### src/rtl/tulip_prog_sequencer.sv
// tulip_prog_sequencer: streams shared programming words to LUT, user FIR and reverb targets, then releases the DSP.
// Optional wait-state timeout enabled by defining TULIP_PROG_SEQ_TIMEOUT_EN.
module tulip_prog_sequencer #(
  parameter int G_LUT_WORDS = 1024,
  parameter int G_USR_TAPS  = 129,
  parameter int G_REV_TAPS  = 1024,
  parameter int G_TIMEOUT   = 65535
) (
  input  logic        clk,
  input  logic        reset,
  input  logic        start,
  input  logic        abort,
  input  logic [23:0] src_din,
  input  logic        src_din_valid,
  output logic        src_din_ready,
  output logic [23:0] lut_prog_din,
  output logic        lut_prog_din_valid,
  input  logic        lut_prog_din_ready,
  input  logic        lut_prog_din_done,
  output logic [15:0] usr_fir_taps_prog_din,
  output logic        usr_fir_taps_prog_din_valid,
  input  logic        usr_fir_taps_prog_din_ready,
  input  logic        usr_fir_taps_prog_done,
  output logic [15:0] reverb_taps_prog_din,
  output logic        reverb_taps_prog_din_valid,
  input  logic        reverb_taps_prog_din_ready,
  input  logic        reverb_taps_prog_done,
  output logic        dsp_run,
  output logic        busy,
  output logic        error
);
  typedef enum logic [3:0] {IDLE, LD_LUT, WT_LUT, LD_FIR, WT_FIR, LD_REV, WT_REV, RUN, ERR} state_t;
  localparam int MAXW = G_LUT_WORDS > G_USR_TAPS ? (G_LUT_WORDS > G_REV_TAPS ? G_LUT_WORDS : G_REV_TAPS)
                                                 : (G_USR_TAPS > G_REV_TAPS ? G_USR_TAPS : G_REV_TAPS);
  localparam int CW = $clog2(MAXW + 1);
  state_t state, state_nxt;
  logic [CW-1:0] cnt;
  logic ld_lut, ld_fir, ld_rev, wt, hs, last, tmo, go;
  assign ld_lut = state == LD_LUT;
  assign ld_fir = state == LD_FIR;
  assign ld_rev = state == LD_REV;
  assign wt = state == WT_LUT || state == WT_FIR || state == WT_REV;
  assign busy = ld_lut | ld_fir | ld_rev | wt;
  assign go = start && (state == IDLE || state == RUN || state == ERR);
  assign lut_prog_din = src_din;
  assign usr_fir_taps_prog_din = src_din[15:0];
  assign reverb_taps_prog_din = src_din[15:0];
  assign lut_prog_din_valid = ld_lut & src_din_valid;
  assign usr_fir_taps_prog_din_valid = ld_fir & src_din_valid;
  assign reverb_taps_prog_din_valid = ld_rev & src_din_valid;
  assign src_din_ready = (ld_lut & lut_prog_din_ready) | (ld_fir & usr_fir_taps_prog_din_ready)
                       | (ld_rev & reverb_taps_prog_din_ready);
  assign hs = src_din_valid & src_din_ready;
  assign last = cnt == (ld_lut ? CW'(G_LUT_WORDS - 1) : ld_fir ? CW'(G_USR_TAPS - 1) : CW'(G_REV_TAPS - 1));
  always_comb begin
    state_nxt = state;
    if (abort) state_nxt = IDLE;
    else
      case (state)
        IDLE, RUN, ERR: state_nxt = go ? LD_LUT : state;
        LD_LUT:         state_nxt = hs && last ? WT_LUT : state;
        WT_LUT:         state_nxt = lut_prog_din_done ? LD_FIR : tmo ? ERR : state;
        LD_FIR:         state_nxt = hs && last ? WT_FIR : state;
        WT_FIR:         state_nxt = usr_fir_taps_prog_done ? LD_REV : tmo ? ERR : state;
        LD_REV:         state_nxt = hs && last ? WT_REV : state;
        WT_REV:         state_nxt = reverb_taps_prog_done ? RUN : tmo ? ERR : state;
        default:        state_nxt = IDLE;
      endcase
  end
  // word counter restarts on every state change, so each LD_x entry begins at zero
  always_ff @(posedge clk or negedge reset)
    if (!reset) begin
      state <= IDLE;
      cnt <= '0;
      dsp_run <= 1'b0;
    end else begin
      state <= state_nxt;
      cnt <= state_nxt != state ? '0 : hs ? cnt + 1'b1 : cnt;
      dsp_run <= state_nxt == RUN;
    end
`ifdef TULIP_PROG_SEQ_TIMEOUT_EN
  localparam int TW = $clog2(G_TIMEOUT + 1);
  logic [TW-1:0] tcnt;
  logic err_q;
  assign tmo = tcnt == TW'(G_TIMEOUT - 1);
  assign error = err_q;
  always_ff @(posedge clk or negedge reset)
    if (!reset) begin
      tcnt <= '0;
      err_q <= 1'b0;
    end else begin
      tcnt <= wt && state_nxt == state ? tcnt + 1'b1 : '0;
      err_q <= state_nxt == ERR ? 1'b1 : go && !abort ? 1'b0 : err_q;
    end
`else
  assign tmo = G_TIMEOUT < 0;
  assign error = 1'b0;
`endif
endmodule
### config.mk
export PLATFORM = asap7
export DESIGN_NAME = tulip_prog_sequencer
export DESIGN_NICKNAME = d
export VERILOG_FILES = /design/src/rtl/tulip_prog_sequencer.sv
export SDC_FILE = /design/constraint.sdc
export NUM_CORES = 1
export LEC_CHECK = 0
export BUFFER_PORTS_ARGS = -buffer_cell BUFx2_ASAP7_75t_R
export CAP_MARGIN = 40
export CORE_MARGIN = 0.75
export CORE_UTILIZATION = 47
export CORNER = WC
export DETAILED_ROUTE_END_ITERATION = 8
export PLACE_DENSITY = 0.82
export SLEW_MARGIN = 20
export SYNTH_ARGS = -nofsm -noshare
export SYNTH_HDL_FRONTEND = slang
export SYNTH_SLANG_ARGS = --single-unit
### constraint.sdc
# times in ps, capacitances in fF
create_clock -name clk -period 640 [get_ports clk]
set_clock_uncertainty 10 [all_clocks]
set_input_delay 128 -clock clk [delete_from_list [all_inputs] [get_ports clk]]
set_output_delay 128 -clock clk [all_outputs]
set_load 0.5 [all_outputs]
After elaboration in Yosys (flattened, before gate mapping)
Index checks and enable logic that the tools add are counted.
W data, S select, Z words.
{"block": "op_classes", "div": 0, "magnitude_cmp": 0, "n_mul": 0, "shift": 0, "n_reduce_logical": 9, "bitwise_logic": 12, "n_eq_ne": 11, "n_addsub": 1, "muxes": 13}
{"operator": "$mux W4", "n": 8}
{"operator": "$pmux W4 S7", "n": 1}
{"operator": "$mux W11", "n": 2}
{"operator": "$eq A4 B3 Y1 const B", "n": 5}
{"operator": "$mux W10", "n": 2}
{"operator": "$add A11 B1 Y11 const B", "n": 1}
{"operator": "$eq A11 B10 Y1", "n": 1}
{"operator": "$eq A4 B2 Y1 const B", "n": 2}
{"operator": "$and A1 B1 Y1", "n": 7}
{"operator": "$or A1 B1 Y1", "n": 5}
{"operator": "$eq A4 B1 Y1 const B", "n": 1}
{"operator": "$eq A4 B4 Y1 const B", "n": 1}
{"operator": "$logic_not A4 Y1", "n": 1}
{"operator": "$logic_or A1 B1 Y1", "n": 4}
{"operator": "$ne A4 B4 Y1", "n": 1}
{"operator": "$reduce_or A3 Y1", "n": 1}
{"operator": "$logic_and A1 B1 Y1", "n": 2}
{"operator": "$reduce_bool A2 Y1", "n": 1}
{"block": "word_totals", "ram_bits": 0, "mem_bits_ro": 0, "latch_bits": 0, "mem_count": 0, "reg_bits": 16}

Depth between registers and ports, before layout
{"block": "logic_depth", "depth_word": 11, "mapped_depth": 9, "ltp_nobuf": 6}

Worst setup path after synthesis
OpenSTA, ideal clock, no wires.
{"block": "synth_timing", "path_type": "flip-flop to flip-flop", "startpoint": "register state[1]", "endpoint": "register cnt[8]", "path_stages_with_launch": 7, "t_arrival_ps": 461.3, "setup_slack_ps": 132.7, "path_buffers": 0, "setup_ps": 36.0, "cell_sequence": "DFFASRHQNx1 -> NOR2x1 -> AND4x1 -> AOI21x1 -> OR5x1 -> XOR2x2 -> AND4x2"}
{"block": "synth_between", "elab_chain_len": 11}
{"element": "from (decl)", "line_no": "36", "source": "state_t state, state_nxt;"}
{"element": "from (signal assigned)", "line_no": "77", "source": "state <= state_nxt;"}
{"element": "branches (longest 11 deep; another with $eq A11 B10 Y1)"}
{"element": "to (signal assigned)", "line_no": "78", "source": "cnt <= state_nxt != state ? '0 : hs ? cnt + 1'b1 : cnt;"}
{"element": "to (decl)", "line_no": "37", "source": "logic [CW-1:0] cnt;"}
Several ways; the timed one is not identified.
A chain may end at the register's enable or synchronous reset.

Final worst setup path
Same ends and word-level chain as after synthesis.

==> out/metrics.cfg <==
[run_status]
status=finished clean

[floorplanning]
ioPinCount=98
die-area_um2=72.2
die_x_um=8.50
placementRows=25
initial_utilization_pct=48.9
core_um2=47.0
fp.dieH_um=8.50

[clock_tree]
postCtsResizedCells=0
cts_sinks=16
cts-root-buf=BUFx2
cts_setup_buffers=0
h-tree-depth=1
clk_latency_ps=65
clock_path_buffers=2
tritoncts=done
cts_hold_buf=0
cts_made_buffers=3
clk_pin_slew_ps=43

[finish]
area_growth_pct=-7.03
nFillCells=240
multi_input_area_um2=11.2
register_area_um2=6.07
num_antenna_cells=0
stdcell_count=208
drive_gt1_share_pct=38.6
fin_nets=195
design_area_um2=21.4

[power]
seq_power_share_pct=42.8
pwr_density_cell_mw_per_mm2=1570
p_switching_w=0.0000122
peakVddDrop_v=0.000468
p_sw_share_pct=36.2
combPwrFrac_pct=25.1
p_leak_nw=224
p_int_w=0.0000213
clockPowerShare_pct=32.1

[setup_path]
slowest_delay_ps=138
rrSetupSlack_ps=95
cp_num_buf_inv=0
worstPathCellList=NOR2x1 > AND4x1 > AOI21x1 > OR5x1 > XOR2x2 > AND4x2
cp_top_family=simple AND/OR/NAND/NOR gates
endpoint_kind=flip-flop
crit_fanout=9
path_depth=6
worstSetupPathType=flip-flop to flip-flop
reg2reg_depth=6
required_ps=668
start_kind=flip-flop
crit_slowest_cell=DFFASRHQNx1
cp_data_arrival_time_ps=574

[synthesis]
yosysTopAreaCellShare_pct=26.4
ys_warn_count=1
synth.area.top_cells=DFFASRHQNx1 (26%), BUFx2 (19%), AND5x2 (5.1%)
synth_flop_cell=DFFASRHQNx1
synth_area_per_cell_um2=0.122
synth_area_um2=23.0
ys_ff_latch=16
synth_cell_types=34
synth_cells=189
seq_area_frac_synth_pct=26.4
synth_area_leader_cell=DFFASRHQNx1
async_flop_share_pct=100
synth.most_common_cell=BUFx2
synth_common_cells=BUFx2 (60), DFFASRHQNx1 (16), AND2x2 (11), INVx1 (11), AND3x1 (9)

[sta]
rsz0062_at_grt=false
slew_viol_final=0
worst_slew_pin_slew_ps=149
final.min_clock_period_ps=545
finalHoldViolCount=0
max_slew_margin_pct=53.4
fin_tns_setup_ps=0
fmax_mhz=1830
finalSetupViolCount=0
finalCritPeriodShare_pct=85.2

[global_routing]
grt_max_degree=17
grt_pass1_wl_um=557
grt_use_total_pct=6.21
grt_overflow=0
grt_pass1_vias=1283

[placed_design]
port_buffers=16
dp_cells=205
dpl_cell_area_um2=21.2
gp_congestion=0.504
dp_hpwl_um=266

[routing]
wl_m4_um=37
wl_m2_um=122
drt_first_pass_iters=4
drc=0
wl_m3_um=160
wl_per_cell_um=1.68
drt_wl_total_um=349
vias=1456
avgViaCountPerCell=7.00
drt_iter0_markers=30
drtAntennaViolNets=0

[run]
drv_cap=0

[hold_path]
holdCritPathClass=input pin to async pin

## layout make-up
cell class	count	share of cell area (%)
tie	17	3.48
tap	50	6.82
sequential	16	28.4
inverter	11	2.25
clock buffer	3	1.02
timing repair buffer	17	5.79
multi-input combinational	94	52.3
## routing by layer
layer  share of wire (%)  vias up  track usage [%]
M7                     0        -                0
M6                  0.86        0            0.592
M5                   7.2       22             3.01
M4                    11       69             1.13
M3                    46       96             11.7
M2                    35      752             14.2
M1                     -      517                -
## power groups by stage
stage	clock (W)	combinational, W	sequential [W]
finish	0.0000108	0.00000846	0.0000144
global route	0.0000118	0.00000893	0.0000145
CTS	0.0000109	0.00000843	0.0000144
detailed placement	0	0.00000842	0.0000149
global placement	0	0.00000839	0.0000148
floorplan	0	0.0000113	0.0000147
## path summary, 6_finish.rpt
path | startpoint | end
hold reg to reg | cnt[6] | cnt[7]
max in group asynchronous | reset | cnt[0]
hold / removal | reset | cnt[3]
setup reg to reg | state[1] | cnt[8]
min in group clk | abort | state[3]
setup / recovery | state[1] | cnt[8]
## sequential cells by signal, indices dropped and copies added (netlist names)
signal	cells
state	4
cnt	11
dsp_run	1
## per-stage QoR
step                setup WS [ps]  hold slack [ps]  utilization [%]  total power (W)
floorplan                     133             89.8                -        0.0000259
global placement              101              122             45.0        0.0000232
finish                       94.8             55.6             45.5        0.0000337
global route                 75.8             55.7             45.5        0.0000352
CTS                          96.5             56.7             45.5        0.0000338
detailed placement            100              124             45.0        0.0000233
## logic make-up after synthesis
kind of cell / count (synthesis) / share of synthesized area (%)
AO/OA/AOI/OAI: 28 / 15.5
XOR/XNOR: 7 / 4.88
buffers and inverters: 77 / 24.7
flip-flops: 16 / 26.4
other: 2 / 0.380
AND/OR/NAND/NOR: 59 / 28.2
## layout by cell type, fill, tap and decap left out, types with 2 or more instances in the layout
| cell type | instances |
|---|---|
| BUFx2 | 20 |
| OR4x1 | 3 |
| AND4x2 | 7 |
| TIEHIx1 | 16 |
| NAND2x1 | 5 |
| AND5x2 | 4 |
| AND4x1 | 5 |
| OA211x2 | 5 |
| XOR2x2 | 5 |
| DFFASRHQNx1 | 16 |
| AOI21x1 | 4 |
| OR5x1 | 2 |
| AO31x2 | 3 |
| XNOR2x2 | 2 |
| INVx1 | 11 |
| AO21x1 | 5 |
| AND2x2 | 11 |
| OAI21x1 | 6 |
| OR3x1 | 7 |
| AND3x1 | 9 |
| NOR2x1 | 3 |
Note: power is estimated with default switching activity, not from simulation.
